<file path="src/rtl/mux_pipe_stage.sv">
// Registered N:1 selector with a 2-entry skid buffer and valid/ready handshakes on both sides.
// Optional macro MUX_PIPE_STAGE_ERR_CNT_EN adds a saturating out-of-range-select counter (err_cnt).
module mux_pipe_stage #(
    parameter int WIDTH  = 32,
    parameter int NUM_IN = 4,
    parameter int SEL_W  = 2
) (
    input  logic                    clk,
    input  logic                    reset,
    input  logic [NUM_IN*WIDTH-1:0] in_data,
    input  logic [SEL_W-1:0]        sel,
    input  logic                    in_valid,
    output logic                    in_ready,
    output logic [WIDTH-1:0]        out_data,
    output logic                    out_err,
    output logic                    out_valid,
    input  logic                    out_ready
`ifdef MUX_PIPE_STAGE_ERR_CNT_EN
    ,
    output logic [7:0]              err_cnt
`endif
);

    // Handshake: a beat moves on a clk edge where valid && ready are both high.
    // The producer holds its beat stable until it moves; ready never depends
    // combinationally on the opposite side's valid or ready.
    typedef enum logic [1:0] {
        ST_EMPTY = 2'd0,
        ST_ONE   = 2'd1,
        ST_FULL  = 2'd2
    } state_e;

    state_e             state_q, state_d;
    logic [WIDTH-1:0]   head_data_q, head_data_d;
    logic               head_err_q, head_err_d;
    logic [WIDTH-1:0]   skid_data_q, skid_data_d;
    logic               skid_err_q, skid_err_d;
    logic               in_ready_q, in_ready_d;

    logic [SEL_W:0]     sel_ext;
    logic               sel_oor;
    logic [WIDTH-1:0]   cap_data;
    logic               accept;
    logic               consume;

    // One extra index bit so out-of-range detection cannot wrap.
    assign sel_ext = {1'b0, sel};
    assign sel_oor = (sel_ext >= (SEL_W+1)'(NUM_IN));

    always_comb begin
        cap_data = '0;
        for (int k = 0; k < NUM_IN; k++) begin
            if (sel_ext == (SEL_W+1)'(k)) begin
                cap_data = in_data[k*WIDTH +: WIDTH];
            end
        end
    end

    assign accept    = in_valid && in_ready_q;
    assign consume   = (state_q != ST_EMPTY) && out_ready;

    assign in_ready  = in_ready_q;
    assign out_valid = (state_q != ST_EMPTY);
    assign out_data  = head_data_q;
    assign out_err   = head_err_q;

    always_comb begin
        state_d     = state_q;
        head_data_d = head_data_q;
        head_err_d  = head_err_q;
        skid_data_d = skid_data_q;
        skid_err_d  = skid_err_q;
        case (state_q)
            ST_EMPTY: begin
                if (accept) begin
                    head_data_d = cap_data;
                    head_err_d  = sel_oor;
                    state_d     = ST_ONE;
                end
            end
            ST_ONE: begin
                if (accept && consume) begin
                    head_data_d = cap_data;
                    head_err_d  = sel_oor;
                end else if (accept) begin
                    skid_data_d = cap_data;
                    skid_err_d  = sel_oor;
                    state_d     = ST_FULL;
                end else if (consume) begin
                    state_d     = ST_EMPTY;
                end
            end
            ST_FULL: begin
                if (consume) begin
                    head_data_d = skid_data_q;
                    head_err_d  = skid_err_q;
                    skid_data_d = '0;
                    skid_err_d  = 1'b0;
                    state_d     = ST_ONE;
                end
            end
            default: state_d = ST_EMPTY;
        endcase
        in_ready_d = (state_d != ST_FULL);
    end

    always_ff @(posedge clk) begin
        if (reset) begin
            state_q     <= ST_EMPTY;
            head_data_q <= '0;
            head_err_q  <= 1'b0;
            skid_data_q <= '0;
            skid_err_q  <= 1'b0;
            in_ready_q  <= 1'b1;
        end else begin
            state_q     <= state_d;
            head_data_q <= head_data_d;
            head_err_q  <= head_err_d;
            skid_data_q <= skid_data_d;
            skid_err_q  <= skid_err_d;
            in_ready_q  <= in_ready_d;
        end
    end

`ifdef MUX_PIPE_STAGE_ERR_CNT_EN
    logic [7:0] err_cnt_q, err_cnt_d;

    always_comb begin
        err_cnt_d = err_cnt_q;
        if (accept && sel_oor && (err_cnt_q != 8'hFF)) begin
            err_cnt_d = err_cnt_q + 8'd1;
        end
    end

    always_ff @(posedge clk) begin
        if (reset) begin
            err_cnt_q <= 8'd0;
        end else begin
            err_cnt_q <= err_cnt_d;
        end
    end

    assign err_cnt = err_cnt_q;
`endif

endmodule
</file>
<file path="config.mk">
export PLATFORM = asap7
export DESIGN_NAME = mux_pipe_stage
export DESIGN_NICKNAME = d
export VERILOG_FILES = /design/src/rtl/mux_pipe_stage.sv
export SDC_FILE = /design/constraint.sdc
export NUM_CORES = 1
export LEC_CHECK = 0
export BUFFER_PORTS_ARGS = -buffer_cell BUFx2_ASAP7_75t_R
export CAP_MARGIN = 10
export CORE_AREA = 1 1 14.8 15
export CORNER = TC
export DETAILED_ROUTE_END_ITERATION = 8
export DIE_AREA = 0 0 15.8 16
export GPL_ROUTABILITY_DRIVEN = 0
export GPL_TIMING_DRIVEN = 0
export PLACE_DENSITY_LB_ADDON = 0.12
export SLEW_MARGIN = 5
export SYNTH_ARGS = -nofsm -noshare
export SYNTH_HDL_FRONTEND = slang
export SYNTH_SLANG_ARGS = --single-unit
</file>
<file path="constraint.sdc">
# times in ps, capacitances in fF
create_clock -name clk -period 227 [get_ports clk]
set_input_delay 11.35 -clock clk [delete_from_list [all_inputs] [get_ports clk]]
set_output_delay 11.35 -clock clk [all_outputs]
set_load 5 [all_outputs]
</file>
* Word-level counts from Yosys, hierarchy flattened
Cells that the tools add are included.
W data, S select, Z words.
** Storage, ports and cells
- Word-level logic and storage cells :: 52
- Flip-flop bits (word level) :: 69
- Output and inout bits :: 35
- Bits of input ports :: 134
** Cells by class
- $lt $le $gt $ge :: 1
- Multiplexer cells :: 24
- Equal/unequal tests :: 11
- Reduce and logical (&&, ||, !) cells :: 10
** Operator list (number)
- $mux W32 :: 9
- $pmux W32 S3 :: 1
- $pmux W32 S2 :: 1
- $ne A2 B2 Y1 const B :: 6
- $mux W2 :: 5
- $reduce_and A4 Y1 :: 2
- $eq A2 B2 Y1 const B :: 3
- $pmux W2 S3 :: 1
- $mux W1 :: 5
- $eq A2 B1 Y1 const B :: 2
- $reduce_bool A2 Y1 :: 2
- $ge A2 B3 Y1 const B :: 1
- $logic_and A1 B1 Y1 :: 3
- $logic_not A3 Y1 :: 1
- $pmux W1 S3 :: 1
- $reduce_bool A3 Y1 :: 1
- $logic_not A2 Y1 :: 1
- $pmux W1 S2 :: 1

* Depth between registers and ports, before layout
Gate-level depths: netlist of run 1.
- Depth after elaboration :: 8
- Gate-level depth with buffers :: 7
- Depth with buffers taken out :: 5

* Worst setup path after synthesis of run 1
No wires, ideal clock.
- Kind :: register to register
- Start :: register in_ready_q (netlist: in_ready)
- End :: register head_data_q[2] (netlist: out_data[2])
- Data arrival time :: 228.1 ps
- Slack :: -22.2 ps
- Library setup time :: 21.1 ps
- Clock period less this slack :: 249.2 ps
- Cell stages (with the launch flop) :: 8
- Required time :: 205.9 ps
- Buffers on the path :: 2
- Cell sequence :: DFFHQNx1 INVx3 AND3x1 BUFx3 AND2x4 NOR2x2 BUFx3 AOI221x1
** On the way
- Word-level cells in the longest chain between the ends :: 4
- Elaborated cells on any way between the ends :: 5
- Classes of those cells :: eq/ne: 2; reduce/logical: 3
** RTL lines
- start: declaration :: line 38 : logic in_ready_q, in_ready_d;
- start signal: assignment :: line 121 : in_ready_q <= in_ready_d;
- $logic_and A1 B1 Y1 * :: line 59 : assign accept = in_valid && in_ready_q;
- $logic_and A1 B1 Y1 :: line 82 : if (accept && consume) begin
- $ne A2 B2 Y1 (no line)
- $reduce_and A4 Y1 (no line) *
- end signal: assignment :: line 117 : head_data_q <= head_data_d;
- end: declaration :: line 34 : logic [WIDTH-1:0] head_data_q, head_data_d;
Every way passes the cells marked *; elsewhere a longest branch is shown, timed or not.
A chain may end at the register's enable or synchronous reset.

* Final worst setup path of run 1
- Start :: register state_q[1]
- End :: register head_data_q[21] (netlist: out_data[21])
** On the way
- Word-level cells in the longest chain between the ends :: 5
- Elaborated cells on any way between the ends :: 12
- Classes of those cells :: eq/ne: 5; mux: 1; reduce/logical: 6
** RTL lines
- start: declaration :: line 33 : state_e state_q, state_d;
- start signal: assignment :: line 116 : state_q <= state_d;
- $reduce_bool A2 Y1 :: line 60 : assign consume = (state_q != ST_EMPTY) && out_ready;
- $logic_and A1 B1 Y1 :: line 60
- $logic_and A1 B1 Y1 :: line 82
- $ne A2 B2 Y1 (no line)
- $reduce_and A4 Y1 (no line)
Parallel ways exist; a longest one is shown, timed or not.

==> results of run 1 <==
-- per-layer routing --
metal  vias up  part of all wire, %  track usage (%)
M7           -                    0                0
M6           0                    0                0
M5           0                  5.8             3.66
M4          93                  8.0             2.53
M3         315                   43             15.9
M2        2922                   43             20.3
M1        2266                    -                -
-- cells by family after synthesis --
family,Yosys count,synth area share [%]
buffers and inverters,149,13.9
AND/OR/NAND/NOR,156,21.5
flip-flops,67,30.1
AO/OA/AOI/OAI,176,34.4
other,1,0.0675
-- stage by stage --
| step | cell area [um^2] | TNS, ps |
|---|---|---|
| floorplan | 65.3 | -588 |
| global placement | 80.3 | -1753 |
| detailed placement | 80.3 | -1758 |
| CTS | 84.5 | -914 |
| global route | 84.9 | -1655 |
| finish | 84.9 | -1292 |
-- Yosys cell counts --
cell type	n
INVx1	101
OA211x2	87
DFFHQNx1	67
NAND2x1	66
OR3x1	55
BUFx2	31
OR2x2	25
AOI211x1	23
AOI21x1	23
AO21x1	20
AOI221x1	9
BUFx3	9
OAI22x1	9
BUFx12f	5
OA21x2	3
AND2x4	2
AND3x1	2
AND4x1	2
AND2x2	1
AO21x2	1
AO221x1	1
BUFx4f	1
INVx2	1
INVx3	1
NAND2x2	1
NOR2x1	1
NOR2x2	1
TIELOx1	1
-- critical path, stage by stage (launching register included) --
cell	delay, ps
DFFHQNx1	71
INVx2	17
AND2x4	22
AO221x2	50
BUFx6f	28
OA211x2	36
AOI211x1	16
-- power breakdown --
part	internal, mW	switching [mW]	total (mW)	leakage [nW]
registers	0.385	0.0172	0.402	15.0
clock network	0.191	0.137	0.328	3.23
logic	0.165	0.172	0.337	54.5
-- final timing paths --
check | start | to | cells after the start | slack, ps
worst min-delay path | in_data[16] | skid_data_q[16]$_SDFFE_PP0P_ | 5 | 3
worst min register to register | skid_data_q[12]$_SDFFE_PP0P_ | skid_data_q[12]$_SDFFE_PP0P_ | 1 | 52
worst max-delay path | state_q[1]$_SDFF_PP0_ | out_data[21]$_SDFFE_PP0P_ | 6 | -31
worst max register to register | state_q[1]$_SDFF_PP0_ | out_data[21]$_SDFFE_PP0P_ | 6 | -31
-- final cells by class --
class / count / area, um^2
Tie cell: 1 / 0.0437
Buffer: 46 / 5.32
Fill cell: 1058 / 105
Inverter: 103 / 4.56
Timing Repair Buffer: 183 / 13.7
Sequential cell: 67 / 19.5
Clock inverter: 3 / 0.248
Multi-Input combinational cell: 333 / 36.5
Clock buffer: 13 / 2.11
Tap cell: 102 / 2.97
-- flip-flops by register name (all words and copies together), names as in the netlist --
name,count
in_ready,1
out_data,32
skid_data_q,32
state_q,2
-- what timing repair did --
action | CTS | global route
endpoints found under the hold margin | 6 | 0
cloned | 5 | 0
hold buffers | 3 | 0
setup buffers | 8 | 3
pin swaps | 3 | 2
resized for setup | 20 | 5
endpoints found under the setup margin | 62 | 65
==> metrics.txt, run 1 <==
final worst slack -30.5 ps; CTS max path bufs 2; commonest non-fill, non-tap cells in the layout 189 x BUFx2, 100 x INVx1, 87 x OA211x2, 67 x DFFHQNx1, 65 x NAND2x1; Die ar. about 250 um^2; Max VDD drop between 4 and 5 mV; top cell type's share of synthesized area a little under a third; Die X approximately 16 um; initial core utilization approximately 34%; Total GRT Usage roughly 8.6%; DR WL M3 between 700 and 800 um; synthesis-to-finish area growth 31.0%; PD cells roughly 13,000 nW/um^2; Final Util between 40% and 50%; clock insertion delay at the later pin of the skew report roughly 63 ps; Worst-path clk slew about 24 ps; Synth cell types 28; CTS H-Tree Depth 3; violated checks negative setup slack; core area between 150 and 200 um^2; Rows slightly above 50; final hold violation count 0; Mapped Nets slightly below 700; maxcap violations 0; DP HPWL 1390 um; via density per instance 6.58; wire per inst approximately 2.1 um; # port buffers 165; vias in the first global route between 5,000 and 6,000; Avg Cell Area, Syn ~0.12 um^2; CTS tree done; Tot Pwr about 1.1 mW; synthesized instance count approximately 550; Final Setup Violations 64; hold slack final ~2.7 ps; DRT M2 WL 775 um; Net count, final ~880; clock sinks between 60 and 70; I/O pins roughly 170; number of diodes 0; worst slew pin tran between 60 and 70 ps; Area contributors post-synth DFFHQNx1 30%, OA211x2 16%, NAND2x1 8.9%; Worst EP required 276 ps; DRT Pass-1 Iters 3; total length of routed wires approximately 1800 um; Hold Crit Class in2reg; fmax between 3000 and 4000 MHz; Worst slew margin around four fifths; Lkg Pwr slightly above 70 nW; placed cell count a little over 800; pin count of the biggest net entering global routing 13; min cycle time layout roughly 260 ps; outcome finished with violations; M4 wire len 146 um; flip-flop and latch count after synthesis 67; first-pass GRT wire length 2770 um; Die Y around 16 um; critical path class reg2reg; crit start category flip-flop; Netlist Area Pre-Place around 65 um^2; pre-CTS setup slack -39.6 ps; Overflow after GRT 0; part of the cycle the worst path needs 113%; DRT antenna net count 0; most common cell after layout, fill and taps aside BUFx2; skew final between 4 and 5 ps; fin cells ~850; Residual DRC 0; TritonCTS Buffers 9; root buf cell BUFx4; share of cells above drive strength 1 ~50%; Max Transition Viols Final 0; Worst Path Max Fanout 7; Yosys Warn Count 1; First DRT Iteration DRCs between 100 and 150; RSZ-0062 raised after global routing true; vias roughly 5,600; Worst setup EP type flip-flop; WP data arrival about 300 ps; share of the yosys chip area belonging to registers a little under a third; Yosys top cell by area DFFHQNx1
(Power assumes the default switching activity.)
==> run 2, diff against run 1 <==
Settings changed: CORE_AREA 1 1 14.8 15 to 1 1 12.9 13.1, DIE_AREA 0 0 15.8 16 to 0 0 13.9 14.1, SETUP_SLACK_MARGIN set to 2.0.
==> run 2 against run 1 <==
  * The run still ends with negative setup slack unresolved
  * Hold slack better by 2.0 ps
  * Total power fell by 3.8%
  * Non-clock buffer count decreased by 1
  * Global-route usage up 1.9 points
==> metrics.txt, run 2 (synthesis results as in run 1) <==
Rows 44 (was 51); Worst slew margin 78.6% (about the same); maxcap violations 0 (unchanged); CTS H-Tree Depth 3 (unchanged); share of cells above drive strength 1 49.9% (was 49.8%); DRT antenna net count 0 (unchanged); commonest non-fill, non-tap cells in the layout 190 x BUFx2, 100 x INVx1, 87 x OA211x2, 67 x DFFHQNx1, 65 x NAND2x1 (was 189 x BUFx2, 100 x INVx1, 87 x OA211x2, 67 x DFFHQNx1, 65 x NAND2x1); Overflow after GRT 0 (unchanged); RSZ-0062 raised after global routing true (unchanged); wire per inst 2.01 um (was 2.13 um); vias in the first global route 5,627 (was 5,576); via density per instance 6.70 (was 6.58); Die ar. 196 um^2 (was 253 um^2); fmax 3930 MHz (was 3880 MHz); final worst slack -27.7 ps (was -30.5 ps); total length of routed wires 1680 um (was 1820 um); most common cell after layout, fill and taps aside BUFx2 (unchanged); Post-DP Area 79.9 um^2 (was 80.3 um^2); Net count, final 877 (was 878); synthesis-to-finish area growth 30.2% (was 31.0%); # port buffers 165 (unchanged); DRT M2 WL 650 um (was 775 um); root buf cell BUFx4 (unchanged); final hold violation count 0 (unchanged); DRT Pass-1 Iters 4 (was 3); crit start category flip-flop (unchanged); CTS tree done (unchanged); vias 5,600 (was 5,596); skew final 4.44 ps (about the same); first-pass GRT wire length 2630 um (was 2770 um); slowest CP cell DFFHQNx1 (unchanged); Lkg Pwr 72.5 nW (was 72.7 nW); clock insertion delay at the later pin of the skew report 62 ps (was 63 ps); WP data arrival 302 ps (was 307 ps); TritonCTS Buffers 9 (unchanged); violated checks negative setup slack (unchanged); Die X 13.9 um (was 15.8 um); Fillers 801 (was 1,058); pin count of the biggest net entering global routing 12 (was 13); Worst setup EP type flip-flop (unchanged); Worst EP required 275 ps (was 276 ps); First DRT Iteration DRCs 125 (was 101); hold slack final 4.63 ps (was 2.67 ps); PD cells 12,200 nW/um^2 (was 12,600 nW/um^2); CTS max path bufs 2 (unchanged); Final Setup Violations 64 (unchanged); Die Y 14.1 um (was 16 um); part of the cycle the worst path needs 112% (was 113%); slowest cell delay on critical path 70 ps (was 71 ps); CP cell instances INVx2 -> AND2x4 -> AO221x2 -> BUFx6f -> OA211x2 -> AOI211x1 (unchanged); worst slew pin tran 68.5 ps (was 68.3 ps); Worst Path Max Fanout 6 (was 7); M4 wire len 172 um (was 146 um); Total GRT Usage 10.6% (was 8.65%); initial core utilization 46.1% (was 34.2%); Hold Crit Class in2reg (unchanged); Max Transition Viols Final 0 (unchanged); DP HPWL 1270 um (was 1390 um); Residual DRC 0 (unchanged); outcome finished with violations (unchanged); DR WL M3 750 um (was 788 um); number of diodes 0 (unchanged); clock sinks 67 (unchanged); Worst-path clk slew 23 ps (was 24 ps); I/O pins 169 (unchanged); critical path class reg2reg (unchanged); Finished Cell Area 84.4 um^2 (was 84.9 um^2); min cycle time layout 255 ps (was 258 ps); Max VDD drop 3.42 mV (was 4.28 mV); core area 140 um^2 (was 190 um^2)
-- run 2: cell count changes in the layout (fill, tap and decap cells not counted), sizes merged --
cell  change
INV       -1
-- run 2: stage by stage --
stage | std cells | worst slack (ps) | setup TNS, ps | utilization [%] | total power, mW
floorplan | 549 | -17.3 | -588 | - | 0.645
global placement | 802 | -39.5 | -1721 | 56.8 | 0.735
detailed placement | 802 | -37.2 | -1712 | 56.8 | 0.737
CTS | 835 | -24.3 | -906 | 59.7 | 1.02
global route | 836 | -34.5 | -1491 | 60.1 | 1.06
finish | 836 | -27.7 | -1046 | 60.1 | 1.03
-- run 2: final timing paths --
kind | from | to | slack (ps) | cells after the start
worst max-delay path | state_q[1]$_SDFF_PP0_ | out_data[19]$_SDFFE_PP0P_ | -28 | 6
worst min-delay path | in_data[20] | skid_data_q[20]$_SDFFE_PP0P_ | 5 | 5
worst max register to register | state_q[1]$_SDFF_PP0_ | out_data[19]$_SDFFE_PP0P_ | -28 | 6
worst min register to register | skid_data_q[4]$_SDFFE_PP0P_ | skid_data_q[4]$_SDFFE_PP0P_ | 52 | 1
-- run 2: what timing repair did --
action                                  in CTS  in global routing
gates cloned                                 4                  0
gates resized for setup                     18                 13
endpoints found under the setup margin      62                 65
hold buffers                                 4                  0
pin swaps                                    2                  3
setup buffers                                9                  1
hold endpoints to repair                     3                  0
-- run 2: critical path, delay by kind of cell (launching register included) --
kind | cells | cell delay, ps
compound gates | 3 | 101
buf+inv | 2 | 44
flops | 1 | 70
simple gates | 1 | 22
-- run 2: final cells by class --
class                           count  area (um^2)  share of cell area (%)
Inverter                          103         4.56                    5.41
Timing Repair Buffer              182         13.8                    16.3
Clock inverter                      2        0.146                   0.173
Tap cell                           88         2.57                    3.04
Sequential cell                    67         19.5                    23.1
Multi-Input combinational cell    333         36.5                    43.2
Clock buffer                       14         1.87                    2.21
Tie cell                            1       0.0437                  0.0518
Buffer                             46         5.47                    6.48
-- run 2: routing by layer --
metal  up-vias  global-route usage (%)  share of wire (%)
M1        2264                       -                  -
M6           0                       0                  0
M2        2872                    23.2                 39
M4         107                    3.72                 10
M3         355                    20.2                 45
M5           2                    4.61                6.6
M7           -                       0                  0
-- run 2: report_power, final --
group / internal, mW / switching [mW] / leakage [nW]
Combinational: 0.168 / 0.171 / 54.9
Sequential: 0.385 / 0.0174 / 15.0
Clock: 0.157 / 0.127 / 2.59
==> run 3, diff against run 2 <==
Settings changed: CORE_AREA 1 1 12.9 13.1 to 1 1 11.9 14.2, DIE_AREA 0 0 13.9 14.1 to 0 0 12.9 15.2.
==> run 3 against run 2 <==
  * The run still ends with negative setup slack unresolved
  * Wire length grew 6.2%
  * Non-clock buffer count grew 1
  * Maximum frequency up 0.56%
  * Utilization rose by 0.58 points
  * Flip-flop and latch count unchanged
  * Largest cell class unchanged
  * Cell count grew 1.1%
  * Sequential power hardly changed
==> metrics.txt, run 3 (synthesis results as in run 1) <==
clock insertion delay at the later pin of the skew report 64 ps (was 62 ps); total length of routed wires 1790 um (was 1680 um); worst reg-to-reg path cell count 6 (unchanged); pin count of the biggest net entering global routing 13 (was 12); min cycle time layout 253 ps (was 255 ps); core area 141 um^2 (was 140 um^2); CP bufs+invs 2 (unchanged); share of cells above drive strength 1 49.9% (about the same); combinational power share 32.1% (was 33.1%); vias in the first global route 5,670 (was 5,627); commonest non-fill, non-tap cells in the layout 189 x BUFx2, 100 x INVx1, 87 x OA211x2, 67 x DFFHQNx1, 66 x NAND2x1 (was 190 x BUFx2, 100 x INVx1, 87 x OA211x2, 67 x DFFHQNx1, 65 x NAND2x1); Net count, final 878 (was 877); skew final 4.43 ps (was 4.44 ps); final hold violation count 0 (unchanged); maxcap violations 0 (unchanged); R2R setup slack -26 ps (was -28 ps); Hold Path Depth 5 (unchanged); hold slack final 2.99 ps (was 4.63 ps); vias 5,688 (was 5,600); DRT antenna net count 0 (unchanged); critical path class reg2reg (unchanged); slowest CP cell DFFHQNx1 (unchanged); root buf cell BUFx4 (unchanged); Fillers 799 (was 801); Worst slew margin 78.9% (was 78.6%); Levels on crit path 6 (unchanged); DP HPWL 1340 um (was 1270 um); RSZ-0062 raised after global routing true (unchanged); Worst setup EP type flip-flop (unchanged); Worst-path clk slew 25 ps (was 23 ps); P_int 0.729 mW (was 0.711 mW); Worst EP required 277 ps (was 275 ps); final worst slack -26.3 ps (was -27.7 ps); Seq. cell area 19.5 um^2 (unchanged); Final Setup Violations 61 (was 64); worst slew pin tran 67.5 ps (was 68.5 ps); slowest cell delay on critical path 70 ps (about the same); WP data arrival 303 ps (was 302 ps); CTS H-Tree Depth 3 (unchanged); First DRT Iteration DRCs 65 (was 125); Die X 12.9 um (was 13.9 um); Clk network pwr share 29.9% (was 27.7%); fmax 3950 MHz (was 3930 MHz); synthesis-to-finish area growth 31.6% (was 30.2%); area occupied by multi-input gates 36.6 um^2 (was 36.5 um^2); CTS max path bufs 2 (unchanged); Residual DRC 0 (unchanged); Hold Crit Class in2reg (unchanged); Die ar. 196 um^2 (about the same); Net Sw Frac 31.1% (was 30.8%); Rows 48 (was 44); violated checks negative setup slack (unchanged); Lkg Pwr 74.0 nW (was 72.5 nW); pre-CTS setup slack -42.6 ps (was -37.2 ps); Die Y 15.2 um (was 14.1 um); DRT Pass-1 Iters 4 (unchanged); crit start category flip-flop (unchanged); Max Transition Viols Final 0 (unchanged); I/O pins 169 (unchanged); first-pass GRT wire length 2710 um (was 2630 um); CP cell instances INVx2 -> AND2x4 -> AO221x2 -> BUFx6f -> OA211x2 -> AOI211x1 (unchanged); most common cell after layout, fill and taps aside BUFx2 (unchanged); Overflow after GRT 0 (unchanged); clock sinks 67 (unchanged); Total GRT Usage 10.9% (was 10.6%); Sw Pwr 0.329 mW (was 0.316 mW); TritonCTS Buffers 9 (unchanged); CTS tree done (unchanged); via density per instance 6.73 (was 6.70); Worst Path Max Fanout 10 (was 6); sequential share of power 38.0% (was 39.2%); Crit path max-delay family compound AO/OA/AOI/OAI gates (unchanged); initial core utilization 46.1% (about the same); Max VDD drop 7.58 mV (was 3.42 mV); PD cells 12,400 nW/um^2 (was 12,200 nW/um^2); part of the cycle the worst path needs 112% (about the same); outcome finished with violations (unchanged); # port buffers 165 (unchanged); number of diodes 0 (unchanged); wire per inst 2.12 um (was 2.01 um)
## run 3: changes by cell type in the layout (fill, tap and decap cells not counted), sizes merged
cell,change
CKINVDC,+1
## run 3: power groups by stage
stage | registers, mW | logic, mW | clock network (mW)
6_report | 0.402 | 0.340 | 0.316
3_3_place_gp | 0.416 | 0.319 | 0
5_1_grt | 0.404 | 0.354 | 0.326
4_1_cts | 0.402 | 0.335 | 0.317
3_5_place_dp | 0.417 | 0.321 | 0
2_1_floorplan | 0.414 | 0.231 | 0
## run 3: per-stage QoR
| stage | cell area (um^2) | cells | setup TNS, ps | utilization (%) | power (mW) |
|---|---|---|---|---|---|
| after global routing | 85.3 | 845 | -1465 | 60.7 | 1.08 |
| after CTS | 84.5 | 842 | -1017 | 60.1 | 1.05 |
| after floorplan | 65.3 | 549 | -588 | - | 0.645 |
| after global placement | 80.1 | 810 | -1686 | 56.9 | 0.736 |
| final | 85.3 | 845 | -1015 | 60.7 | 1.06 |
| after detailed placement | 80.1 | 810 | -1773 | 56.9 | 0.738 |
## run 3: final cells by class
| cell class | count | share of cell area (%) |
|---|---|---|
| tap | 96 | 3.28 |
| clock buffer | 13 | 2.32 |
| buffer | 45 | 6.13 |
| clock inverter | 3 | 0.547 |
| tie | 1 | 0.0513 |
| timing repair buffer | 184 | 16.5 |
| sequential | 67 | 22.9 |
| inverter | 103 | 5.38 |
| multi-input combinational | 333 | 42.9 |
## run 3: worst min-delay path, delay by kind of cell
family          cells  cell delay [ps]
buf+inv             1               15
simple gates        2               25
compound gates      2               32
## run 3: routing by layer
layer	track usage, %	share of wire (%)	vias to the layer above	wire length (um)
M7	0	0	-	0
M6	0	0	0	0
M5	4.13	5.4	0	97
M4	4.08	11	105	188
M3	23.2	51	374	903
M2	21.6	33	2943	598
M1	-	-	2266	-
## run 3: path summary, 6_finish.rpt
kind,to,start
worst max-delay path,out_data[30]$_SDFFE_PP0P_,state_q[1]$_SDFF_PP0_
worst min-delay path,skid_data_q[8]$_SDFFE_PP0P_,in_data[72]
worst max register to register,out_data[30]$_SDFFE_PP0P_,state_q[1]$_SDFF_PP0_
worst min register to register,skid_data_q[7]$_SDFFE_PP0P_,skid_data_q[7]$_SDFFE_PP0P_
## run 3: what timing repair did
action,CTS,global route
hold buffers,3,0
setup endpoints to repair,62,66
cloned,4,2
gates resized for setup,21,19
hold endpoints to repair,12,0
setup buffers,10,2
pin swaps,11,5
